The PDK used here is ASAP7 with modified .lib files: the timing, capacitance and power values were changed, while the .lef, .gds and wire RC files are unchanged. All results below are for the modified .lib, and differ from what the original PDK gives.

$ cat src/rtl/uart_rx_os.sv
`default_nettype none
// ============================================================================
// uart_rx_os : oversampling UART receiver, majority-vote bit sampling,
//              parity / 1-2 stop bits / break, holding reg with valid-ack.
//              Optional rx_timeout output under macro UART_RX_TIMEOUT_EN.
// Revision   : 1.0
// ============================================================================
module uart_rx_os #(
    parameter int DATA_BITS   = 8,
    parameter int OVERSAMPLE  = 16,
    parameter int DIV_W       = 16,
    parameter int SYNC_STAGES = 2
) (
    input  logic                 PCLK,
    input  logic                 PRESETn,
    input  logic                 rx_serial,
    input  logic [DIV_W-1:0]     cfg_div,
    input  logic                 cfg_parity_en,
    input  logic                 cfg_parity_odd,
    input  logic                 cfg_stop2,
    input  logic                 rx_ack,
    output logic [DATA_BITS-1:0] rx_data,
    output logic                 rx_valid,
    output logic                 frame_error,
    output logic                 parity_error,
    output logic                 break_detect,
    output logic                 overrun_error,
    output logic                 rx_busy
`ifdef UART_RX_TIMEOUT_EN
    ,
    output logic                 rx_timeout
`endif
);

    localparam int SCNT_W = $clog2(OVERSAMPLE);
    localparam int BCNT_W = $clog2(DATA_BITS + 1);
    localparam logic [SCNT_W-1:0] C_S0    = SCNT_W'(OVERSAMPLE / 2 - 1);
    localparam logic [SCNT_W-1:0] C_S1    = SCNT_W'(OVERSAMPLE / 2);
    localparam logic [SCNT_W-1:0] C_VOTE  = SCNT_W'(OVERSAMPLE / 2 + 1);
    localparam logic [SCNT_W-1:0] C_LAST  = SCNT_W'(OVERSAMPLE - 1);
    localparam logic [BCNT_W-1:0] C_NBITS = BCNT_W'(DATA_BITS);

    typedef enum logic [2:0] {
        IDLE    = 3'd0,
        START   = 3'd1,
        DATA    = 3'd2,
        PARITY  = 3'd3,
        STOP1   = 3'd4,
        STOP2   = 3'd5,
        BRKWAIT = 3'd6
    } state_t;

    state_t r_state, w_next;

    logic [SYNC_STAGES-1:0] r_sync;
    logic                   rxs;
    logic [DIV_W-1:0]       r_div_cnt;
    logic [SCNT_W-1:0]      r_scnt;
    logic [BCNT_W-1:0]      r_bcnt;
    logic [DATA_BITS-1:0]   r_shift;
    logic                   r_s0, r_s1;
    logic                   r_par_en, r_par_odd, r_stop2;
    logic                   r_par_bit, r_stop1_bad;
    logic                   w_tick, w_start, w_vote_pt, w_end, w_bit;
    logic                   w_complete, w_ferr, w_brk, w_perr, w_brk_cond;

    // Synchroniser resets to idle-high so reset release never looks like a start bit
    always_ff @(posedge PCLK or negedge PRESETn) begin
        if (!PRESETn) r_sync <= '1;
        else          r_sync <= {r_sync[SYNC_STAGES-2:0], rx_serial};
    end
    assign rxs = r_sync[SYNC_STAGES-1];

    assign w_tick    = (r_div_cnt == '0);
    assign w_start   = (r_state == IDLE) && !rxs;
    assign w_vote_pt = w_tick && (r_scnt == C_VOTE);
    assign w_end     = w_tick && (r_scnt == C_LAST);
    assign w_bit     = (r_s0 & r_s1) | (r_s0 & rxs) | (r_s1 & rxs);

    // Reloading on start detection aligns the bit phase to the falling edge
    always_ff @(posedge PCLK or negedge PRESETn) begin
        if (!PRESETn)                r_div_cnt <= '0;
        else if (w_start || w_tick)  r_div_cnt <= cfg_div;
        else                         r_div_cnt <= r_div_cnt - 1'b1;
    end

    always_ff @(posedge PCLK or negedge PRESETn) begin
        if (!PRESETn)               r_scnt <= '0;
        else if (r_state == IDLE)   r_scnt <= '0;
        else if (w_tick)            r_scnt <= (r_scnt == C_LAST) ? '0 : r_scnt + 1'b1;
    end

    always_ff @(posedge PCLK or negedge PRESETn) begin
        if (!PRESETn) r_state <= IDLE;
        else          r_state <= w_next;
    end

    assign w_brk_cond = (r_shift == '0) && !w_bit && (!r_par_en || !r_par_bit);
    assign w_perr     = r_par_en && ((^r_shift ^ r_par_bit) != r_par_odd);

    always_comb begin
        w_next     = r_state;
        w_complete = 1'b0;
        w_ferr     = 1'b0;
        w_brk      = 1'b0;
        case (r_state)
            IDLE:    if (!rxs) w_next = START;
            START: begin
                if (w_vote_pt && w_bit) w_next = IDLE;
                else if (w_end)         w_next = DATA;
            end
            DATA:    if (w_end && (r_bcnt == C_NBITS)) w_next = r_par_en ? PARITY : STOP1;
            PARITY:  if (w_end) w_next = STOP1;
            STOP1: begin
                if (w_vote_pt) begin
                    // A break completes at the first stop bit even in 2-stop mode
                    if (w_brk_cond) begin
                        w_complete = 1'b1;
                        w_ferr     = 1'b1;
                        w_brk      = 1'b1;
                        w_next     = BRKWAIT;
                    end else if (!r_stop2) begin
                        w_complete = 1'b1;
                        w_ferr     = !w_bit;
                        w_next     = IDLE;
                    end
                end else if (w_end && r_stop2) begin
                    w_next = STOP2;
                end
            end
            STOP2: begin
                if (w_vote_pt) begin
                    w_complete = 1'b1;
                    w_ferr     = r_stop1_bad | !w_bit;
                    w_next     = IDLE;
                end
            end
            BRKWAIT: if (rxs) w_next = IDLE;
            default: w_next = IDLE;
        endcase
    end

    always_ff @(posedge PCLK or negedge PRESETn) begin
        if (!PRESETn) begin
            r_par_en    <= 1'b0;
            r_par_odd   <= 1'b0;
            r_stop2     <= 1'b0;
            r_bcnt      <= '0;
            r_shift     <= '0;
            r_s0        <= 1'b0;
            r_s1        <= 1'b0;
            r_par_bit   <= 1'b0;
            r_stop1_bad <= 1'b0;
        end else begin
            if (w_start) begin
                r_par_en  <= cfg_parity_en;
                r_par_odd <= cfg_parity_odd;
                r_stop2   <= cfg_stop2;
                r_bcnt    <= '0;
            end
            if (w_tick && (r_scnt == C_S0)) r_s0 <= rxs;
            if (w_tick && (r_scnt == C_S1)) r_s1 <= rxs;
            if (w_vote_pt) begin
                case (r_state)
                    DATA: begin
                        r_shift <= {w_bit, r_shift[DATA_BITS-1:1]};
                        r_bcnt  <= r_bcnt + 1'b1;
                    end
                    PARITY:  r_par_bit   <= w_bit;
                    STOP1:   r_stop1_bad <= !w_bit;
                    default: ;
                endcase
            end
        end
    end

    // An ack in the completion cycle frees the slot for the new character
    always_ff @(posedge PCLK or negedge PRESETn) begin
        if (!PRESETn) begin
            rx_data       <= '0;
            rx_valid      <= 1'b0;
            frame_error   <= 1'b0;
            parity_error  <= 1'b0;
            break_detect  <= 1'b0;
            overrun_error <= 1'b0;
        end else begin
            if (w_complete && (!rx_valid || rx_ack)) begin
                rx_data      <= r_shift;
                frame_error  <= w_ferr;
                parity_error <= w_perr;
                break_detect <= w_brk;
                rx_valid     <= 1'b1;
            end else if (rx_ack && rx_valid) begin
                rx_valid     <= 1'b0;
            end
            if (rx_ack && rx_valid)            overrun_error <= 1'b0;
            else if (w_complete && rx_valid)   overrun_error <= 1'b1;
        end
    end

    assign rx_busy = (r_state != IDLE);

`ifdef UART_RX_TIMEOUT_EN
    localparam int TO_LIMIT = 4 * OVERSAMPLE * (DATA_BITS + 2);
    localparam int TO_W     = $clog2(TO_LIMIT + 1);
    localparam logic [TO_W-1:0] C_TO_LIMIT = TO_W'(TO_LIMIT);

    logic [TO_W-1:0] r_to_cnt;

    always_ff @(posedge PCLK or negedge PRESETn) begin
        if (!PRESETn) begin
            r_to_cnt   <= '0;
            rx_timeout <= 1'b0;
        end else begin
            if (w_start || rx_ack)
                r_to_cnt <= '0;
            else if (w_tick && (r_state == IDLE) && rx_valid && rxs && (r_to_cnt != C_TO_LIMIT))
                r_to_cnt <= r_to_cnt + 1'b1;
            if (rx_ack)                        rx_timeout <= 1'b0;
            else if (r_to_cnt == C_TO_LIMIT)   rx_timeout <= 1'b1;
        end
    end
`endif

endmodule
`default_nettype wire

$ cat config.mk
export PLATFORM = asap7
export DESIGN_NAME = uart_rx_os
export DESIGN_NICKNAME = d
export VERILOG_FILES = /design/src/rtl/uart_rx_os.sv
export SDC_FILE = /design/constraint.sdc
export NUM_CORES = 1
export LEC_CHECK = 0
export BUFFER_PORTS_ARGS = -buffer_cell BUFx2_ASAP7_75t_R
export CORE_ASPECT_RATIO = 0.75
export CORE_MARGIN = 1
export CORE_UTILIZATION = 50
export CORNER = TC
export CTS_CLUSTER_DIAMETER = 30
export CTS_CLUSTER_SIZE = 8
export DETAILED_ROUTE_END_ITERATION = 8
export PLACE_DENSITY = 0.74
export SYNTH_ARGS = -nofsm -noshare
export SYNTH_HDL_FRONTEND = slang
export SYNTH_SLANG_ARGS = --single-unit
export TC_NLDM_LIB_FILES = /design/modified/asap7sc7p5t_AO_RVT_TT_nldm_211120.lib /design/modified/asap7sc7p5t_INVBUF_RVT_TT_nldm_220122.lib /design/modified/asap7sc7p5t_OA_RVT_TT_nldm_211120.lib /design/modified/asap7sc7p5t_SIMPLE_RVT_TT_nldm_211120.lib /design/modified/asap7sc7p5t_SEQ_RVT_TT_nldm_220123.lib
$ cat constraint.sdc
# times in ps, capacitances in fF
create_clock -name PCLK -period 480 [get_ports PCLK]
set_input_delay 120 -clock PCLK [delete_from_list [all_inputs] [get_ports PCLK]]
set_output_delay 120 -clock PCLK [all_outputs]
set_load 5 [all_outputs]
$ cat asap7_excerpts/config.mk
# Excerpt of asap7/config.mk
# The design's config.mk overrides what is set with ?=.
export DONT_USE_CELLS          = *x1p*_ASAP7* *xp*_ASAP7*
export DONT_USE_CELLS          += SDF* ICG*
export MIN_ROUTING_LAYER       ?= M2
export MIN_CLK_ROUTING_LAYER   ?= M4
export MAX_ROUTING_LAYER       ?= M7
$ cat asap7_excerpts/tech.lef
# Excerpt of asap7/lef/asap7_tech_1x_201209.lef
LAYER M2
  TYPE ROUTING ;
  DIRECTION HORIZONTAL ;
  WIDTH 0.018 ;
  PITCH 0.045 0.036 ;
END M2
LAYER M3
  TYPE ROUTING ;
  DIRECTION VERTICAL ;
  PITCH 0.036 ;
  WIDTH 0.018 ;
END M3
LAYER M4
  TYPE ROUTING ;
  DIRECTION HORIZONTAL ;
  PITCH 0.048 ;
  WIDTH 0.024 ;
END M4
LAYER M5
  TYPE ROUTING ;
  DIRECTION VERTICAL ;
  PITCH 0.048 ;
  WIDTH 0.024 ;
END M5
LAYER M6
  TYPE ROUTING ;
  DIRECTION HORIZONTAL ;
  PITCH 0.064 ;
  WIDTH 0.032 ;
END M6
LAYER M7
  TYPE ROUTING ;
  DIRECTION VERTICAL ;
  PITCH 0.064 ;
  WIDTH 0.032 ;
  TYPE ROUTING ;
  DIRECTION VERTICAL ;
END M7
# Excerpt of asap7/lef/asap7sc7p5t_28_R_1x_220121a.lef
SITE asap7sc7p5t
  CLASS CORE ;
  SIZE 0.054 BY 0.270 ;
END asap7sc7p5t
$ cat asap7_excerpts/setRC.tcl
# Excerpt of asap7/setRC.tcl
# kohm/um and fF/um, for estimates until the routed wires are extracted.
set_layer_rc -layer M2 -resistance 4.62311E-02 -capacitance 1.84542E-01
set_layer_rc -layer M3 -resistance 3.63251E-02 -capacitance 1.53955E-01
set_layer_rc -layer M4 -resistance 2.03083E-02 -capacitance 1.89434E-01
set_layer_rc -layer M5 -resistance 1.93005E-02 -capacitance 1.71593E-01
set_layer_rc -layer M6 -resistance 1.18619E-02 -capacitance 1.76146E-01
set_layer_rc -layer M7 -resistance 1.25311E-02 -capacitance 1.47030E-01
set_wire_rc -signal -resistance 3.23151E-02 -capacitance 1.73323E-01
set_wire_rc -clock -resistance 5.13971E-02 -capacitance 1.44549E-01
$ cat asap7_excerpts/modified/cells.lib
/* Modified .lib (not the original ASAP7 values) */
/* An excerpt, not the whole library; the values are the modified ones that the flow read. It holds,
   for a selection of cell families, the type with the most instances after synthesis of run 1. It
   also covers part of the worst setup path after layout of run 1. Delay tables are given for some
   arcs of that path, cut to the rows and columns near its slews and loads. Of an arc's conditions,
   only those that set its delay on the path are kept. The other tables are samples, cut to their
   first index points. Units and nominal conditions, the same in each file, are given once. Other
   cells, attributes and tables are omitted. */
/* /design/modified/asap7sc7p5t_AO_RVT_TT_nldm_211120.lib (modified) */
library (asap7sc7p5t_AO_RVT_TT_nldm_211120) {
  delay_model : table_lookup;
  capacitive_load_unit (1,ff);
  leakage_power_unit : "1pW";
  time_unit : "1ps";
  voltage_unit : "1V";
  nom_voltage : 0.7;
  lu_table_template (delay_template_7x7_x1) {
    variable_1 : input_net_transition;
    variable_2 : total_output_net_capacitance;
  }
  power_lut_template (power_template_7x7_x1) {
    variable_1 : input_transition_time;
    variable_2 : total_output_net_capacitance;
  }
  cell (AO21x1_ASAP7_75t_R) {
    area : 0.08748;
    leakage_power () {
      value : 194.133;
    }
    pin (Y) {
      direction : output;
      function : "(A1 * A2) + (B)";
      internal_power () {
        related_pin : "B";
        when : "(!A1 * !A2)";
        rise_power (power_template_7x7_x1) {
          index_1 ("5, 10, 20");
          index_2 ("0.72, 1.44, 2.88");
          values ( \
            "0.16879, 0.17556, 0.181103", \
            "0.161843, 0.168231, 0.173977", \
            "0.155036, 0.16042, 0.167671" \
          );
        }
      }
    }
    pin (A1) {
      direction : input;
      capacitance : 0.4337;
      rise_capacitance : 0.4337;
      fall_capacitance : 0.427034;
    }
    pin (A2) {
      direction : input;
      capacitance : 0.444616;
      rise_capacitance : 0.444616;
      fall_capacitance : 0.444296;
    }
    pin (B) {
      direction : input;
      capacitance : 0.445175;
      rise_capacitance : 0.440318;
      fall_capacitance : 0.445175;
    }
  }
  cell (AO21x2_ASAP7_75t_R) {
    area : 0.10206;
    pin (Y) {
      direction : output;
      function : "(A1 * A2) + (B)";
      timing () {
        related_pin : "B";
        timing_sense : positive_unate;
        timing_type : combinational;
        when : "(!A1 * A2)";
        cell_rise (delay_template_7x7_x1) {
          index_1 ("20, 40");
          index_2 ("1.44, 2.88");
          values ( \
            "30.2113, 34.9826", \
            "37.6273, 42.3578" \
          );
        }
      }
    }
    pin (A1) {
      direction : input;
      capacitance : 0.433944;
      rise_capacitance : 0.433944;
      fall_capacitance : 0.428037;
    }
    pin (A2) {
      direction : input;
      capacitance : 0.446004;
      rise_capacitance : 0.446004;
      fall_capacitance : 0.44569;
    }
    pin (B) {
      direction : input;
      capacitance : 0.446508;
      rise_capacitance : 0.440861;
      fall_capacitance : 0.446508;
    }
  }
}
/* /design/modified/asap7sc7p5t_INVBUF_RVT_TT_nldm_220122.lib (modified) */
library (asap7sc7p5t_INVBUF_RVT_TT_nldm_211120) {
  lu_table_template (delay_template_7x7_x1) {
    variable_1 : input_net_transition;
    variable_2 : total_output_net_capacitance;
  }
  cell (BUFx2_ASAP7_75t_R) {
    area : 0.0729;
    leakage_power () {
      value : 279.673;
    }
    pin (Y) {
      direction : output;
      function : "A";
      timing () {
        related_pin : "A";
        timing_sense : positive_unate;
        timing_type : combinational;
        cell_rise (delay_template_7x7_x1) {
          index_1 ("5, 10");
          index_2 ("1.44, 2.88, 5.76");
          values ( \
            "19.3672, 23.159, 29.9919", \
            "21.4002, 25.1123, 32.0704" \
          );
        }
      }
    }
    pin (A) {
      direction : input;
      capacitance : 0.518251;
      rise_capacitance : 0.518251;
      fall_capacitance : 0.518203;
    }
  }
  cell (INVx1_ASAP7_75t_R) {
    area : 0.04374;
    leakage_power () {
      value : 73.6687;
    }
    pin (Y) {
      direction : output;
      function : "!A";
      timing () {
        related_pin : "A";
        timing_sense : negative_unate;
        timing_type : combinational;
        cell_rise (delay_template_7x7_x1) {
          index_1 ("5, 10");
          index_2 ("0.72, 1.44, 2.88");
          values ( \
            "8.08137, 11.5143, 18.2233", \
            "10.1783, 13.5906, 20.2561" \
          );
        }
      }
    }
    pin (A) {
      direction : input;
      capacitance : 0.458747;
      rise_capacitance : 0.458747;
      fall_capacitance : 0.458539;
    }
  }
}
/* /design/modified/asap7sc7p5t_OA_RVT_TT_nldm_211120.lib (modified) */
library (asap7sc7p5t_OA_RVT_TT_nldm_211120) {
  lu_table_template (delay_template_7x7_x1) {
    variable_1 : input_net_transition;
    variable_2 : total_output_net_capacitance;
  }
  power_lut_template (power_template_7x7_x1) {
    variable_1 : input_transition_time;
    variable_2 : total_output_net_capacitance;
  }
  cell (OA21x2_ASAP7_75t_R) {
    area : 0.10206;
    leakage_power () {
      value : 457.003;
    }
    pin (Y) {
      direction : output;
      function : "(A1 * B) + (A2 * B)";
      timing () {
        related_pin : "A1";
        timing_sense : positive_unate;
        timing_type : combinational;
        cell_rise (delay_template_7x7_x1) {
          index_1 ("5, 10");
          index_2 ("1.44, 2.88, 5.76");
          values ( \
            "25.4522, 29.9024, 37.6263", \
            "27.2874, 31.7345, 39.4489" \
          );
        }
      }
      internal_power () {
        related_pin : "B";
        when : "(!A1 * A2)";
        rise_power (power_template_7x7_x1) {
          index_1 ("5, 10, 20");
          index_2 ("1.44, 2.88, 5.76");
          values ( \
            "0.27976, 0.293279, 0.306996", \
            "0.273796, 0.286908, 0.300975", \
            "0.267056, 0.273126, 0.288404" \
          );
        }
      }
    }
    pin (A1) {
      direction : input;
      capacitance : 0.576871;
      rise_capacitance : 0.569031;
      fall_capacitance : 0.576871;
    }
    pin (A2) {
      direction : input;
      capacitance : 0.608287;
      rise_capacitance : 0.607281;
      fall_capacitance : 0.608287;
    }
    pin (B) {
      direction : input;
      capacitance : 0.59556;
      rise_capacitance : 0.59556;
      fall_capacitance : 0.587715;
    }
  }
}
/* /design/modified/asap7sc7p5t_SIMPLE_RVT_TT_nldm_211120.lib (modified) */
library (asap7sc7p5t_SIMPLE_RVT_TT_nldm_211120) {
  lu_table_template (delay_template_7x7_x1) {
    variable_1 : input_net_transition;
    variable_2 : total_output_net_capacitance;
  }
  cell (AND3x1_ASAP7_75t_R) {
    area : 0.08748;
    leakage_power () {
      value : 193.459;
    }
    pin (Y) {
      direction : output;
      function : "(A * B * C)";
    }
    pin (A) {
      direction : input;
      capacitance : 0.648731;
      rise_capacitance : 0.648012;
      fall_capacitance : 0.648731;
    }
    pin (B) {
      direction : input;
      capacitance : 0.608317;
      rise_capacitance : 0.608317;
      fall_capacitance : 0.595211;
    }
    pin (C) {
      direction : input;
      capacitance : 0.607519;
      rise_capacitance : 0.607519;
      fall_capacitance : 0.593205;
    }
  }
  cell (AND4x1_ASAP7_75t_R) {
    area : 0.10206;
    pin (Y) {
      direction : output;
      function : "(A * B * C * D)";
      timing () {
        related_pin : "A";
        timing_sense : positive_unate;
        timing_type : combinational;
        cell_rise (delay_template_7x7_x1) {
          index_1 ("10, 20, 40");
          index_2 ("0.72, 1.44, 2.88, 5.76");
          values ( \
            "43.251, 49.8026, 60.7143, 79.9593", \
            "47.3661, 53.8552, 64.8105, 84.0636", \
            "55.4924, 62.0802, 73.0438, 92.3832" \
          );
        }
      }
      timing () {
        related_pin : "C";
        timing_sense : positive_unate;
        timing_type : combinational;
        cell_rise (delay_template_7x7_x1) {
          index_1 ("20, 40, 80, 160");
          index_2 ("0.72, 1.44");
          values ( \
            "50.1975, 56.7076", \
            "55.4445, 62.0158", \
            "63.4553, 70.2057", \
            "75.7382, 82.8181" \
          );
        }
      }
    }
    pin (A) {
      direction : input;
      capacitance : 0.654082;
      rise_capacitance : 0.652809;
      fall_capacitance : 0.654082;
    }
    pin (B) {
      direction : input;
      capacitance : 0.607773;
      rise_capacitance : 0.607773;
      fall_capacitance : 0.595286;
    }
    pin (C) {
      direction : input;
      capacitance : 0.604234;
      rise_capacitance : 0.604234;
      fall_capacitance : 0.589699;
    }
    pin (D) {
      direction : input;
      capacitance : 0.624557;
      rise_capacitance : 0.624557;
      fall_capacitance : 0.610282;
    }
  }
  cell (AND4x2_ASAP7_75t_R) {
    area : 0.11664;
    pin (Y) {
      direction : output;
      function : "(A * B * C * D)";
      timing () {
        related_pin : "D";
        timing_sense : positive_unate;
        timing_type : combinational;
        cell_rise (delay_template_7x7_x1) {
          index_1 ("10, 20, 40");
          index_2 ("1.44, 2.88");
          values ( \
            "57.7718, 65.1966", \
            "60.2516, 67.6926", \
            "64.5636, 72.0076" \
          );
        }
      }
    }
    pin (A) {
      direction : input;
      capacitance : 0.653512;
      rise_capacitance : 0.652447;
      fall_capacitance : 0.653512;
    }
    pin (B) {
      direction : input;
      capacitance : 0.606271;
      rise_capacitance : 0.606271;
      fall_capacitance : 0.594244;
    }
    pin (C) {
      direction : input;
      capacitance : 0.603551;
      rise_capacitance : 0.603551;
      fall_capacitance : 0.590077;
    }
    pin (D) {
      direction : input;
      capacitance : 0.622398;
      rise_capacitance : 0.622398;
      fall_capacitance : 0.608441;
    }
  }
  cell (AND5x2_ASAP7_75t_R) {
    area : 0.2916;
    pin (Y) {
      direction : output;
      function : "(A * B * C * D * E)";
      timing () {
        related_pin : "A";
        timing_sense : positive_unate;
        timing_type : combinational;
        cell_rise (delay_template_7x7_x1) {
          index_1 ("40, 80");
          index_2 ("5.76, 11.52, 23.04");
          values ( \
            "77.9409, 98.5421, 135.894", \
            "89.2087, 110.397, 148.027" \
          );
        }
      }
    }
    pin (A) {
      direction : input;
      capacitance : 1.09716;
      rise_capacitance : 1.09072;
      fall_capacitance : 1.09716;
    }
    pin (B) {
      direction : input;
      capacitance : 1.04387;
      rise_capacitance : 1.04387;
      fall_capacitance : 1.00631;
    }
    pin (C) {
      direction : input;
      capacitance : 1.0756;
      rise_capacitance : 1.0756;
      fall_capacitance : 1.03732;
    }
    pin (D) {
      direction : input;
      capacitance : 1.04238;
      rise_capacitance : 1.04238;
      fall_capacitance : 0.997348;
    }
    pin (E) {
      direction : input;
      capacitance : 1.02843;
      rise_capacitance : 1.02843;
      fall_capacitance : 0.985158;
    }
  }
  cell (MAJx2_ASAP7_75t_R) {
    area : 0.13122;
    leakage_power () {
      value : 235.969;
    }
    pin (Y) {
      direction : output;
      function : "(A * B) + (A * C) + (B * C)";
      timing () {
        related_pin : "A";
        timing_sense : positive_unate;
        timing_type : combinational;
        cell_rise (delay_template_7x7_x1) {
          index_1 ("5, 10, 20");
          index_2 ("1.44, 2.88, 5.76");
          values ( \
            "38.1614, 44.933, 56.4307", \
            "40.7591, 47.5172, 59.0144", \
            "46.4553, 53.187, 64.6828" \
          );
        }
      }
    }
    pin (A) {
      direction : input;
      capacitance : 0.549809;
      rise_capacitance : 0.549474;
      fall_capacitance : 0.549809;
    }
    pin (B) {
      direction : input;
      capacitance : 1.03749;
      rise_capacitance : 1.02927;
      fall_capacitance : 1.03749;
    }
    pin (C) {
      direction : input;
      capacitance : 0.882289;
      rise_capacitance : 0.882289;
      fall_capacitance : 0.881524;
    }
  }
  cell (NAND2x1_ASAP7_75t_R) {
    area : 0.08748;
    leakage_power () {
      value : 124.08;
    }
    pin (Y) {
      direction : output;
      function : "(!A) + (!B)";
      timing () {
        related_pin : "A";
        timing_sense : negative_unate;
        timing_type : combinational;
        cell_rise (delay_template_7x7_x1) {
          index_1 ("5, 10, 20");
          index_2 ("0.72, 1.44");
          values ( \
            "18.2637, 23.4807", \
            "21.2828, 26.671", \
            "27.7212, 33.0079" \
          );
        }
      }
    }
    pin (A) {
      direction : input;
      capacitance : 0.891165;
      rise_capacitance : 0.891165;
      fall_capacitance : 0.858574;
    }
    pin (B) {
      direction : input;
      capacitance : 0.891298;
      rise_capacitance : 0.889959;
      fall_capacitance : 0.891298;
    }
  }
  cell (NOR2x1_ASAP7_75t_R) {
    area : 0.08748;
    leakage_power () {
      value : 113.247;
    }
    pin (Y) {
      direction : output;
      function : "(!A * !B)";
      timing () {
        related_pin : "A";
        timing_sense : negative_unate;
        timing_type : combinational;
        cell_rise (delay_template_7x7_x1) {
          index_1 ("5, 10, 20");
          index_2 ("0.72, 1.44");
          values ( \
            "15.6685, 20.4051", \
            "18.2069, 22.9809", \
            "22.2372, 27.5494" \
          );
        }
      }
    }
    pin (A) {
      direction : input;
      capacitance : 0.851156;
      rise_capacitance : 0.819182;
      fall_capacitance : 0.851156;
    }
    pin (B) {
      direction : input;
      capacitance : 0.864603;
      rise_capacitance : 0.864603;
      fall_capacitance : 0.862503;
    }
  }
  cell (OR2x2_ASAP7_75t_R) {
    area : 0.08748;
    leakage_power () {
      value : 213.264;
    }
    pin (Y) {
      direction : output;
      function : "(A) + (B)";
      timing () {
        related_pin : "B";
        timing_sense : positive_unate;
        timing_type : combinational;
        cell_rise (delay_template_7x7_x1) {
          index_1 ("20, 40");
          index_2 ("1.44, 2.88");
          values ( \
            "40.1315, 46.0213", \
            "49.8871, 55.9027" \
          );
        }
      }
    }
    pin (A) {
      direction : input;
      capacitance : 0.46618;
      rise_capacitance : 0.455821;
      fall_capacitance : 0.46618;
    }
    pin (B) {
      direction : input;
      capacitance : 0.479103;
      rise_capacitance : 0.479103;
      fall_capacitance : 0.477994;
    }
  }
  cell (TIEHIx1_ASAP7_75t_R) {
    area : 0.04374;
    leakage_power () {
      value : 1.54323;
    }
    pin (H) {
      direction : output;
      function : "1";
    }
  }
  cell (XNOR2x2_ASAP7_75t_R) {
    area : 0.16038;
    leakage_power () {
      value : 328.786;
    }
    pin (Y) {
      direction : output;
      function : "(A * B) + (!A * !B)";
      timing () {
        related_pin : "A";
        timing_sense : positive_unate;
        timing_type : combinational;
        when : "B";
        cell_rise (delay_template_7x7_x1) {
          index_1 ("5, 10, 20");
          index_2 ("1.44, 2.88, 5.76");
          values ( \
            "30.6114, 35.7775, 44.6494", \
            "32.2254, 37.3909, 46.2645", \
            "35.3681, 40.5164, 49.357" \
          );
        }
      }
    }
    pin (A) {
      direction : input;
      capacitance : 0.87539;
      rise_capacitance : 0.871554;
      fall_capacitance : 0.87539;
    }
    pin (B) {
      direction : input;
      capacitance : 0.846313;
      rise_capacitance : 0.846313;
      fall_capacitance : 0.752193;
    }
  }
}
/* /design/modified/asap7sc7p5t_SEQ_RVT_TT_nldm_220123.lib (modified) */
library (asap7sc7p5t_SEQ_RVT_TT_nldm_220123) {
  lu_table_template (delay_template_7x7) {
    variable_1 : input_net_transition;
    variable_2 : total_output_net_capacitance;
  }
  power_lut_template (passive_power_template_7x1) {
    variable_1 : input_transition_time;
  }
  cell (DFFASRHQNx1_ASAP7_75t_R) {
    area : 0.37908;
    leakage_power () {
      value : 594.423;
    }
    pin (QN) {
      direction : output;
      function : "IQN";
      timing () {
        related_pin : "CLK";
        timing_sense : non_unate;
        timing_type : rising_edge;
        cell_rise (delay_template_7x7) {
          index_1 ("10, 20, 40");
          index_2 ("1.44, 2.88, 5.76");
          values ( \
            "74.4904, 85.4149, 103.473", \
            "78.8074, 89.7202, 107.772", \
            "85.9283, 96.855, 114.912" \
          );
        }
      }
    }
    pin (CLK) {
      direction : input;
      capacitance : 0.393464;
      rise_capacitance : 0.393464;
      fall_capacitance : 0.391932;
      internal_power () {
        when : "(!D * !RESETN * !SETN * !QN)";
        rise_power (passive_power_template_7x1) {
          index_1 ("5, 10");
          values ( \
            "0.253663, 0.250903" \
          );
        }
      }
    }
    pin (D) {
      direction : input;
      capacitance : 0.477427;
      rise_capacitance : 0.477427;
      fall_capacitance : 0.474942;
    }
    pin (RESETN) {
      direction : input;
      capacitance : 0.628821;
      rise_capacitance : 0.628821;
      fall_capacitance : 0.626725;
    }
    pin (SETN) {
      direction : input;
      capacitance : 0.917532;
      rise_capacitance : 0.915654;
      fall_capacitance : 0.917532;
    }
    ff (IQN,IQNN) {
      clear : "!SETN";
      clocked_on : "CLK";
      next_state : "!D";
      preset : "!RESETN";
    }
  }
}
Results with the modified .lib:
=== The excerpt's cells in the synthesized netlist of run 1 ===
{| class="wikitable"
|+ Cells by type
! library cell !! count !! total area (um^2)
|-
| DFFASRHQNx1 || 57 || 21.608
|-
| INVx1 || 33 || 1.443
|-
| AO21x1 || 31 || 2.712
|-
| OA21x2 || 26 || 2.654
|-
| AND3x1 || 24 || 2.100
|-
| NAND2x1 || 19 || 1.662
|-
| NOR2x1 || 14 || 1.225
|-
| AND4x1 || 11 || 1.123
|-
| XNOR2x2 || 9 || 1.443
|-
| BUFx2 || 9 || 0.656
|-
| OR2x2 || 8 || 0.700
|-
| MAJx2 || 2 || 0.262
|-
| AND4x2 || 2 || 0.233
|-
| AO21x2 || 2 || 0.204
|-
| AND5x2 || 1 || 0.292
|-
| TIEHIx1 || 1 || 0.044
|-
| types not in the excerpt (18) || 66 || 7.654
|-
| total || 315 || 46.014
|}

=== Cell delays on the worst setup path of the routed design of run 1 ===
Extracted parasitics: loads include the wires, and delays are computed at the effective capacitance, not at the whole load.

* Path kind: flip-flop to flip-flop
* Launch clock arrival: 67.9 ps

{| class="wikitable"
|+ Arcs
! library cell !! arc !! edges !! input wire delay (ps) !! slew at the input (ps) !! output load (fF) !! arc delay (ps)
|-
| DFFASRHQNx1 || CLK -> QN || rise -> rise || 0.0 || 20.2 || 2.92 || 89.9
|-
| AND5x2 || A -> Y || rise -> rise || 0.3 || 51.1 || 2.08 || 67.8
|-
| AND4x2 || D -> Y || rise -> rise || 0.2 || 30.7 || 2.57 || 68.3
|-
| AND4x1 || C -> Y || rise -> rise || 0.2 || 35.5 || 0.60 || 53.2
|-
| OR2x2 || B -> Y || rise -> rise || 0.0 || 21.8 || 0.78 || 38.3
|-
| AND4x1 || A -> Y || rise -> rise || 0.1 || 15.1 || 2.55 || 60.2
|-
| AND4x1 || C -> Y || rise -> rise || 0.2 || 48.1 || 0.56 || 55.5
|-
| AO21x2 || B -> Y || rise -> rise || 0.0 || 21.3 || 0.60 || 27.9
|}

* Arrival time: 530.1 ps
* Data required time: 527.0 ps
* Setup slack: -3.1 ps

Results with the modified .lib:
==> results.md, run 1 <==
- The flow ran to the end, but the final reports show violations.
- The final reports fail on setup timing.
- The async set-or-reset flop fraction in the synthesized netlist is 100%.
- The number of cells on the worst reg-to-reg path is 7.
- The most common cell in the synthesized netlist is DFFASRHQNx1.
- The post-place instance area is 56.3 sq um.
- The routed wire length is 870 um.
- The most critical setup path has its startpoint at r_div_cnt[3]$_DFF_PN0_.
- The global-route wire length before repair is 1.46 mm.
- The area overhead of the layout relative to synthesis is 27.2%.
- Global routing consumed, over all layers together, 8.41% of the routing resources.
- The HPWL after detailed placement is 675 um.
- The routed layout has 3,401 vias.
- The register bit total from synthesis is 57.
- The share of Yosys cell area claimed by the top area cell type is 47.0%.
- The number of instances in the placed design is 504.
- The die is 10.3 um tall.
- The average wire length per cell after detail routing is 1.66 um.
- Across all hold checks on the routed design, the worst slack comes to 49.4 ps.
- In this run the worst setup path terminates at r_state[0]$_DFFE_PN0P_.
- Counting every instance in the synthesized netlist gives 315.
- Cells with a size suffix above 1 make up 38.6% of the layout.
- The number of endpoints with negative hold slack in the final report was 0.
- The global placement routability congestion is 0.562.
- The via count of the first global-routing pass is 3,255.
- The largest voltage drop on the vdd net is 2.19 mV.
- The worst reg2reg path endpoint is r_state[0]$_DFFE_PN0P_.
- The number of sinks on the clock net is 57.
- The critical path data required time is 527 ps.
- Clock-pin slew was measured on the worst setup and hold paths at 20 ps.
- The worst setup path is launched from a register.
- Sorting the synthesized cells by how often they occur yields DFFASRHQNx1 (57), INVx1 (33), AO21x1 (31).
- In this run the clock root is driven by a BUFx4.
- The number of nets in the finished design is 482.
- For this run, the number of Yosys warnings is 1.
- The number of buffer cells added on primary ports is 36.
- The total overflow left after global routing is 0.
- In this run the number of H-tree levels came out at 3.
- The cell with the most instances on the worst path is AND4x1.
- The worst register-to-register path has a setup slack of -3 ps.
- The type of the setup path with the least slack is reg2reg.
- The area enclosed by the die boundary is 135 sq um.
- The clock tree from TritonCTS is built.
- The startpoint of the worst-slack reg-to-reg timing path is r_div_cnt[3]$_DFF_PN0_.
- On the final layout, the worst clock skew is 4.02 ps.
- For this run, the slowest stage of the critical path takes 90 ps.
- The detail-routed via count per cell is 6.49.
- The final critical path takes up 101% of the cycle.
- 0 antenna diodes ended up in the layout.
- In this run the standard cell core region covers 89.2 sq um.
- Power spread over the standard cell area amounts to 5900 nW/um^2.
- Clock tree synthesis inserted a total of 9 buffers.
- The standard-cell row count is 30.
- The overall die width is 13.1 um.
- The top fanout value on the critical path is 3.
- Overall power consumption after layout is estimated at 0.345 mW.
- Yosys attributes the largest share of cell area to DFFASRHQNx1 (47%), AO21x1 (5.9%), OA21x2 (5.8%).
- The first-pass iteration count of the detailed router is 4.
- The worst slack after detailed placement is -10.0 ps.
- The number of distinct library cells after synthesis is 34.
- The minimum setup slack in the final design is -3.08 ps.
- The final-report max-slew violation count is 0.
- The largest individual stage delay along the critical path comes from the cell DFFASRHQNx1.
- The number of cells in the finished layout apart from fillers is 524.
- The number of top-level pins is 37.
- STA classifies the critical path endpoint as a register.
- Once the floorplan was initialized, standard cells occupied 51.6% of the core.
- The signal on the critical path passes through AND5x2, AND4x2, AND4x1, OR2x2, AND4x1, AND4x1, AO21x2.
- The leakage power figure is 98.1 nW.
- The number of DRC violations after detailed-routing iteration 0 is 67.
- The worst-case headroom to the max-slew limit is 57.8%.
- The tool flagged a number of max-cap violations equal to 0.
- Setup violations remaining at the end of the flow were counted as 3.
- The actual transition at the worst max-transition pin is 135 ps.
- The final cell area excluding filler cells is 58.5 sq um.
- Once detail routing completed, the nets flagged for antenna violations numbered 0.
- Sequential cells were found to cover 47.0% of the synthesized design area.
- Static timing analysis puts the maximum clock frequency at 2070 MHz.
- The average instance in the mapped netlist occupies 0.146 sq um.
- Of all cell types, the one taking the most synthesized area is DFFASRHQNx1.
- The number of buffers on the longest clock path is 2.
- The class of the tightest hold or removal check is in2reg.
- STA puts the critical path data arrival time at 530 ps.
- The post-route minimum period is 483 ps.
- For the worst-skew pair, the clock arrives at the later sink with an insertion delay of 69 ps.
- The DRC violations left is 0.
- Setup repair after global routing could not meet its margin everywhere.
- Entering global routing, the biggest net connects 31 pins.
- The mapped netlist covers 46.0 sq um.
- The most used flip-flop cell after synthesis is DFFASRHQNx1.
-- critical path: cells and delay by family (launching register included) --
| kind | cells | cell delay (ps) |
|---|---|---|
| AOI/OAI and AO/OA | 1 | 28 |
| DFF | 1 | 90 |
| and+or+nand+nor | 6 | 343 |
-- state kept, by name, summed over array words and instances, names as in the netlist, 2 cells and up --
name and count:
r_bcnt 4, r_sync 2, r_shift 8, r_state 3
r_div_cnt 16, r_scnt 4, rx_data 8
-- per-stage QoR --
stage | utilization, % | TNS (ps)
2_1_floorplan | - | -144
3_3_place_gp | 63.1 | -1.73
3_5_place_dp | 63.1 | -20.2
4_1_cts | 65.3 | -1.69
5_1_grt | 65.6 | -41.0
6_report | 65.6 | -6.15
-- layer usage --
metal / GRT usage (%) / routed length, um / vias up
M7: 0 / 0 / -
M6: 0 / 0 / 0
M5: 2.58 / 27 / 0
M4: 3.47 / 96 / 33
M3: 15.0 / 402 / 184
M2: 20.6 / 343 / 1867
M1: - / - / 1317
-- cell usage in the layout, fill, tap and decap left out, types with 2 or more instances in the layout --
cell | synthesis | final
AO21x1 | 31 | 30
AND3x1 | 24 | 23
XOR2x2 | 5 | 5
INVx1 | 33 | 35
XNOR2x2 | 9 | 9
BUFx2 | 9 | 36
AND3x2 | 1 | 2
OR2x2 | 8 | 8
OR4x1 | 3 | 3
NAND2x2 | 2 | 2
AO21x2 | 2 | 3
NOR2x1 | 14 | 13
DFFASRHQNx1 | 57 | 57
TIEHIx1 | 1 | 57
OA21x2 | 26 | 26
OA211x2 | 7 | 7
AND4x1 | 11 | 11
BUFx8 | 0 | 3
AND4x2 | 2 | 2
NAND2x1 | 19 | 19
OR3x1 | 8 | 8
BUFx4 | 0 | 9
OAI21x1 | 5 | 5
BUFx3 | 2 | 51
AOI21x1 | 16 | 16
AND2x2 | 8 | 8
AND5x1 | 2 | 2
MAJx2 | 2 | 2
-- final cells by class --
type                            count  area (sq um)
Clock buffer                       13          1.65
Sequential cell                    57          21.6
Tap cell                           60          1.75
Tie cell                           57          2.49
Timing Repair Buffer               88          7.23
Multi-Input combinational cell    213          22.2
Fill cell                         468          30.7
Clock inverter                      3         0.175
Inverter                           33          1.44
-- worst min path at each step --
| stage | slack, ps | cells after the start | end | from |
|---|---|---|---|---|
| floorplan | 58 | 1 | r_sync[1]$_DFF_PN1_ | r_sync[0]$_DFF_PN1_ |
| CTS | 48 | 1 | r_sync[0]$_DFF_PN1_ | rx_serial |
| finish | 49 | 1 | r_sync[0]$_DFF_PN1_ | rx_serial |
| global placement | 62 | 1 | r_sync[1]$_DFF_PN1_ | r_sync[0]$_DFF_PN1_ |
| global route | 45 | 1 | r_sync[0]$_DFF_PN1_ | rx_serial |
| detailed placement | 61 | 1 | r_sync[1]$_DFF_PN1_ | r_sync[0]$_DFF_PN1_ |
-- logic make-up after synthesis --
logic type               Yosys count  synth area share [%]
AND/OR/NAND/NOR                  107                  22.4
AO/OA/AOI/OAI                     90                  20.2
flip-flops                        57                  47.0
buffers and inverters             44                  4.94
XOR/XNOR                          14                  4.88
adder cells (fa/ha/maj)            2                 0.570
other                              1                0.0951
-- power by group --
part	switching (mW)	internal, mW	total [mW]
Sequential	0.0149	0.112	0.127
Combinational	0.0306	0.0690	0.0997
Clock	0.0453	0.0733	0.119
Total	0.0909	0.254	0.345
-- timing repair --
item | CTS | global route
resized for setup | 0 | 2
hold buffers | 0 | 0
pin swaps | 2 | 3
endpoints found under the setup margin | 4 | 12
setup buffers | 1 | 3
Power figures use the tool's default switching activity.
==> run 2, diff against run 1 <==
--- a/config.mk
+++ b/config.mk
@@ -6,14 +6,16 @@
 export NUM_CORES = 1
 export LEC_CHECK = 0
 export BUFFER_PORTS_ARGS = -buffer_cell BUFx2_ASAP7_75t_R
+export CELL_PAD_IN_SITES_DETAIL_PLACEMENT = 0
+export CELL_PAD_IN_SITES_GLOBAL_PLACEMENT = 2
 export CORE_ASPECT_RATIO = 0.75
 export CORE_MARGIN = 1
-export CORE_UTILIZATION = 50
+export CORE_UTILIZATION = 36
 export CORNER = TC
 export CTS_CLUSTER_DIAMETER = 30
 export CTS_CLUSTER_SIZE = 8
 export DETAILED_ROUTE_END_ITERATION = 8
-export PLACE_DENSITY = 0.74
+export PLACE_DENSITY_LB_ADDON = 0.1
 export SYNTH_ARGS = -nofsm -noshare
 export SYNTH_HDL_FRONTEND = slang
 export SYNTH_SLANG_ARGS = --single-unit
==> constraint.sdc (replaced) <==
# times in ps, capacitances in fF
create_clock -name PCLK -period 420 [get_ports PCLK]
set_input_delay 105 -clock PCLK [delete_from_list [all_inputs] [get_ports PCLK]]
set_output_delay 105 -clock PCLK [all_outputs]
set_load 5 [all_outputs]
Results with the modified .lib:
==> run 2 against run 1 <==
The flow still finishes with violations (setup timing). First-iteration DRC count rose by 21%. Global-route usage fell by 1.1 points. Power rose by 33%. Sequential cell count did not move. Non-clock buffer count rose by 44. Highest routed layer unchanged.
==> results.md, run 2 (synthesis results as in run 1) <==
- Dividing the detail-routed wire length by the instance count gives 1.76 um.
- The number of top-level pins is 37.
- The commonest non-fill, non-tap cell in the layout is BUFx3.
- The number of buffer cells added on primary ports is 36.
- The post-route clock period utilization is 114%.
- The signal on the critical path passes through AND5x2, AND4x2, AND4x1, OR2x2, AND4x2, AND4x1, AO21x2.
- Across the routed clock network, the largest skew measured is 4.86 ps.
- The number of antenna diodes in the final layout is 0.
- The standard-cell row count is 35.
- The largest register by flop count is r_div_cnt.
- Setup repair after global routing could not meet its margin everywhere.
- At the worst endpoint, the arrival time is 529 ps.
- The number of DRC violations after detailed-routing iteration 0 is 81.
- Across all setup checks in the final design, the least slack found is -60.6 ps.
- The class of the tightest hold or removal check is in2reg.
- The initial utilization of the core area, before any placement, comes to 37.4%.
- The top cell types in the final layout, fill and taps aside, are BUFx3 (78), DFFASRHQNx1 (57), TIEHIx1 (57).
- From bottom edge to top edge, the die measures 11.8 um.
- The register with the most flip-flops in the layout has 16 of them.
- Together, buffers and inverters on the worst path number 0.
- The delay of the slowest critical-path stage is 82 ps.
- The critical path is of the reg2reg type.
- The critical path endpoint category is a register.
- The highest achievable clock rate is 2080 MHz.
- STA puts the critical path data required time at 468 ps.
- The insertion delay to the later sink of the worst-skew pair is 70 ps.
- The run finished, with violations left.
- Timing analysis after detailed placement gives a worst setup slack of -72.1 ps.
- Setup violations remaining at the end of the flow were counted as 36.
- For the worst flop-to-flop path, the logic depth is 7.
- The number of vias after detailed routing is 3,659.
- In this run the worst path has a maximum fanout of 3.
- The global placement routability congestion is 0.552.
- The largest voltage drop on the vdd net is 2.22 mV.
- Among cell families on the critical path, the largest total delay comes from simple AND/OR/NAND/NOR gates.
- After detailed routing, the number of vias per cell comes to 6.33.
- For this run, the detailed router's first-pass iteration total came to 3.
- The number of nets in the finished design is 526.
- The worst-case headroom to the max-slew limit is 63.6%.
- The largest registers in the layout are r_div_cnt (16), r_shift (8), rx_data (8).
- The clock tree from TritonCTS is built.
- The internal cell power is 0.344 mW.
- Dividing total power by cell area gives a power density of 7060 nW/um^2.
- The post-detailed-route count of antenna-violating nets is 0.
- The actual transition at the worst max-transition pin is 116 ps.
- In this run the standard cell core region covers 123 sq um.
- Along the worst hold path, the cell count comes to 1.
- The maximum number of pins on one net before global-route repair is 36.
- The number of endpoints with negative hold slack in the final report was 0.
- The clock network fraction of design power is 40.2%.
- The global-route wire length before repair is 1.65 mm.
- The detailed-placement wirelength estimate is 734 um.
- The number of buffers on the longest clock path is 2.
- The area enclosed by the die boundary is 178 sq um.
- The via count of the first global-routing pass came to 3,406.
- The post-place instance area is 59.1 sq um.
- The power dissipated by switching net loads is 0.116 mW.
- Summed over all layers, the routed wires come to 1.02 mm.
- The cell count along the critical path is 7.
- For this design, the slowest cell found on the critical path is DFFASRHQNx1.
- The number of sinks on the clock net is 57.
- The area overhead of the layout relative to synthesis is 41.6%.
- STA classifies the critical path startpoint as a register.
- The floorplan step set the die width to 15.1 um.
- In this run the clock root is driven by a BUFx4.
- For this design the static power due to leakage is 127 nW.
- The final reports fail on setup timing.
- The share of total power dissipated in combinational logic is 28.8%.
- The post-route minimum period is 481 ps.
- The final-report max-slew violation count is 0.
- After global routing the overflow that remains totals 0.
- In the routed design, unresolved DRC markers number 0.
- The clock transition at the registers of the reported paths is 24 ps.
- The H-tree was split into 3 levels.
- For this run, the total global-route usage over all layers was measured as 7.35%.
- The final cell area excluding filler cells is 65.1 sq um.
- The max-cap check violation count is 0.
- The number of clock buffers added by TritonCTS is 9.
- The switching share of power is 25.3%.
- The part of the total power dissipated in sequential elements is 31.0%.
- The fraction of layout cells with a size suffix above 1 is 46.1%.
[run 2: worst reg2reg max path, delay by kind of cell, from the launching register on]
kind / cells / stage delay (ps)
flip-flops: 1 / 82
AND/OR/NAND/NOR: 6 / 349
AO/OA/AOI/OAI: 1 / 27
[run 2: cell type report]
cell class	instances	area, sq um
Tie cell	57	2.49
Multi-Input combinational cell	213	22.8
Tap cell	70	2.04
Clock buffer	13	2.20
Timing Repair Buffer	132	12.2
Clock inverter	3	0.277
Fill cell	672	57.8
Inverter	33	1.47
Sequential cell	57	21.6
[run 2: metal layers]
metal	wire, um	part of all wire (%)	up-vias	global-route usage (%)
M7	0	0	-	0
M6	0	0	0	0
M5	38	3.7	0	2.47
M4	76	7.5	39	2.61
M3	446	44	165	12.8
M2	457	45	2050	18.5
M1	-	-	1405	-
[run 2: power groups by stage]
| stage | Sequential [mW] | Clock [mW] | Combinational [mW] |
|---|---|---|---|
| after floorplan | 0.150 | 0 | 0.0792 |
| after global placement | 0.146 | 0 | 0.125 |
| after detailed placement | 0.146 | 0 | 0.126 |
| after CTS | 0.142 | 0.188 | 0.131 |
| after global routing | 0.144 | 0.193 | 0.138 |
| final | 0.142 | 0.185 | 0.133 |
[run 2: stage by stage]
step	cells	util (%)	setup TNS, ps	total power [mW]	hold slack [ps]
2_1_floorplan	371	-	-1673	0.229	58.4
3_3_place_gp	540	48.0	-1191	0.271	59.5
3_5_place_dp	540	48.0	-1314	0.272	60.1
4_1_cts	569	51.7	-1148	0.461	28.0
5_1_grt	578	53.0	-1621	0.475	24.3
6_report	578	53.0	-1245	0.460	31.2
[run 2: path summary, 6_finish.rpt]
kind,from,endpoint,slack [ps]
min reg2reg,r_sync[0]$_DFF_PN1_,r_sync[1]$_DFF_PN1_,56
max in group asynchronous,PRESETn,r_s1$_DFFE_PN0P_,284
min in group asynchronous,PRESETn,rx_data[2]$_DFFE_PN0P_,39
max,r_div_cnt[3]$_DFF_PN0_,r_state[0]$_DFFE_PN0P_,-61
min,rx_serial,r_sync[0]$_DFF_PN1_,31
max reg2reg,r_div_cnt[3]$_DFF_PN0_,r_state[0]$_DFFE_PN0P_,-61
[run 2: timing repair]
item / in CTS / in global routing
setup endpoints to repair: 37 / 47
gates cloned: 3 / 0
setup buffers: 10 / 10
hold buffers: 0 / 0
resized for setup: 19 / 19
pin swaps: 12 / 23
==> run 3, diff against run 2 <==
--- a/config.mk
+++ b/config.mk
@@ -16,6 +16,7 @@
 export CTS_CLUSTER_SIZE = 8
 export DETAILED_ROUTE_END_ITERATION = 8
 export PLACE_DENSITY_LB_ADDON = 0.1
+export REMOVE_ABC_BUFFERS = 1
 export SYNTH_ARGS = -nofsm -noshare
 export SYNTH_HDL_FRONTEND = slang
 export SYNTH_SLANG_ARGS = --single-unit
Results with the modified .lib:
==> run 3 against run 2 <==
The run still ends with setup timing unresolved. Largest cell class unchanged. Setup slack got worse by 3.8 ps. First-iteration DRC count decreased by 7.4%. Count of clock-buffer cells in the layout unchanged. Power decreased by 8.2%. Fmax decreased by 0.79%. Sequential cell count unchanged. Highest routed layer unchanged.
==> results.md, run 3 (synthesis results as in run 1) <==
- The flow ran to the end, but the final reports show violations.
- The final reports fail on setup timing.
- For the pin with the worst max-slew slack, the measured transition is 88.9 ps.
- The final cell area excluding filler cells is 64.6 sq um.
- After clock tree synthesis, the clock-pin slew on the worst setup and hold paths is 23 ps.
- The average wire length per cell after detail routing is 1.73 um.
- The setup path with the least slack is of type reg2reg.
- The worst setup path is launched from a register.
- The proportion of power drawn by combinational gates is 31.6%.
- The post-detailed-route count of antenna-violating nets is 0.
- The register with the most flip-flops in the final layout is r_div_cnt.
- The final-report max-slew violation count came to 0.
- Entering global routing, the biggest net connects 30 pins.
- Measured against its own limit, the worst slew margin works out to 72.2%.
- The count of endpoints failing setup in the final report is 36.
- STA puts the critical path data required time at 467 ps.
- For the final database, setup skew stands at 4.22 ps.
- The placeable core region is 123 sq um.
- The pre-antenna-repair detailed-routing pass consisted of 3 iterations.
- The core occupancy in the finished layout is 52.5%.
- Setup repair after global routing could not meet its margin everywhere.
- In this run the clock root is driven by a BUFx4.
- The number of nets in the finished design is 528.
- Across all hold checks on the routed design, the worst slack comes to 30.4 ps.
- After detailed placement, the total cell area comes to 59.3 sq um.
- The die covers 178 sq um.
- The clock network fraction of design power is 34.5%.
- The register with the most flip-flops in the layout has 16 of them.
- The number of cells in the finished layout apart from fillers is 580.
- Cell internal power was estimated by the tool at 0.308 mW.
- The via count of the first global-routing pass was 3,233.
- The worst path uses 115% of the clock period.
- The power dissipated by switching net loads is 0.114 mW.
- Based on the critical path, the design can be clocked at up to 2060 MHz.
- The leakage power figure is 125 nW.
- The number of top-level pins is 37.
- After detailed routing, the number of vias per cell comes to 6.17.
- Clock tree synthesis inserted a total of 9 buffers.
- The top fanout value on the critical path is 4.
- Measured along the x axis, the die boundary spans 15.1 um.
- The worst slack after detailed placement is -68.7 ps.
- The maximum level of the CTS H-tree is 3.
- The class of the tightest hold or removal check is in2async.
- Net switching is 27.0% of the power.
- The number of endpoints with negative hold slack in the final report was 0.
- Hold repair after CTS inserted 0 buffers.
- In the layout the commonest cells are BUFx3 (82), DFFASRHQNx1 (57), TIEHIx1 (57).
- For this design the ratio of total power to cell area is 6530 nW/um^2.
- The commonest non-fill, non-tap cell in the layout is BUFx3.
- Across all setup checks in the final design, the least slack found is -64.4 ps.
- Across the VDD grid, the largest voltage drop is 1.75 mV.
- 0 antenna diodes ended up in the layout.
- The final route contains 3,580 vias.
- Fill cells in the final layout number 689.
- Global routing used 7.09% of the available tracks across all layers.
- The global placement routability congestion is 0.563.
- The largest registers in the layout are r_div_cnt (16), r_shift (8), rx_data (8).
- The max-cap check violation count is 0.
- The area growth from synthesis to layout is 40.4%.
- The final-layout setup total negative slack is -1324 ps.
- The number of DRC violations after detailed-routing iteration 0 is 75.
- In this run the vertical extent of the chip is 11.8 um.
- The number of instances in the placed design is 543.
- Counting every sink on the clock net gives 57.
- The post-route netlist has 45.5% of its cells at a drive strength greater than 1.
- STA classifies the critical path endpoint as a register.
- The longest clock path from root to sink contains 2 buffers.
- The initial standard-cell utilization of the core is 37.4%.
- The part of the total power dissipated in sequential elements is 33.9%.
- Counting I/O delays and the setup requirement, the final critical path takes 484 ps.
- The number of buffer cells added on primary ports is 36.
- Data arrives at the worst endpoint at 532 ps.
- Detailed placement ended at an HPWL of 744 um.
- The insertion delay to the later sink of the worst-skew pair is 70 ps.
- The total overflow left after global routing is 0.
- The first global-routing pass estimated 1.59 mm of wire.
- For this run, design rule violations remaining after detail routing come to 0.
- The overall power after layout is 0.422 mW.
- The clock tree from TritonCTS is built.
- In this run the core area contains 35 standard-cell rows.
- The routed wire length is 1.01 mm.
==> run 3: cell types whose count changed in the layout (fill, tap and decap cells not counted), moves of 2 or more <==
cell    change
BUFx24      -2
BUFx3       +4
BUFx6f      -2
BUFx8       +2
INVx1       +2
INVx2       -2
==> run 3: layer usage <==
| layer | GRT usage [%] | wire length [um] |
|---|---|---|
| M2 | 18.7 | 475 |
| M3 | 11.6 | 418 |
| M4 | 2.61 | 77 |
| M5 | 2.21 | 34 |
| M6 | 0 | 0 |
| M7 | 0 | 0 |
==> run 3: layout make-up <==
class                           count  area [sq um]  share of cell area (%)
Clock inverter                      3         0.277                   0.429
Sequential cell                    57          21.6                    33.4
Clock buffer                       13          1.68                    2.60
Inverter                           33          1.44                    2.23
Timing Repair Buffer              133          12.2                    18.8
Multi-Input combinational cell    214          22.9                    35.4
Tie cell                           57          2.49                    3.86
Tap cell                           70          2.04                    3.16
==> run 3: power by group through the flow <==
stage	Sequential, mW	Combinational [mW]	Clock, mW
floorplan	0.150	0.0791	0
global placement	0.146	0.127	0
detailed placement	0.146	0.128	0
CTS	0.143	0.130	0.148
global route	0.145	0.139	0.154
finish	0.143	0.133	0.146
==> run 3: final timing paths <==
kind	cells after the start	slack [ps]	startpoint	end
hold / removal	1	30	PRESETn	r_s1$_DFFE_PN0P_
setup / recovery	7	-64	r_div_cnt[11]$_DFF_PN0_	r_state[0]$_DFFE_PN0P_
max in group asynchronous	2	299	PRESETn	r_div_cnt[12]$_DFF_PN0_
hold reg to reg	1	59	r_sync[0]$_DFF_PN1_	r_sync[1]$_DFF_PN1_
setup reg to reg	7	-64	r_div_cnt[11]$_DFF_PN0_	r_state[0]$_DFFE_PN0P_
min in group PCLK	1	32	rx_serial	r_sync[0]$_DFF_PN1_
==> run 3: critical path, cell delays in order, from the launching register on <==
cell	delay [ps]
DFFASRHQNx1	89
AND4x1	58
AND5x1	77
AND4x1	56
OR2x2	39
AND4x2	62
AND4x1	53
AO21x2	28
==> run 3: what timing repair did <==
action | CTS | global route
endpoints found under the setup margin | 31 | 38
gates resized for setup | 22 | 11
pin swaps | 10 | 16
setup buffers | 5 | 14
gates cloned | 2 | 1
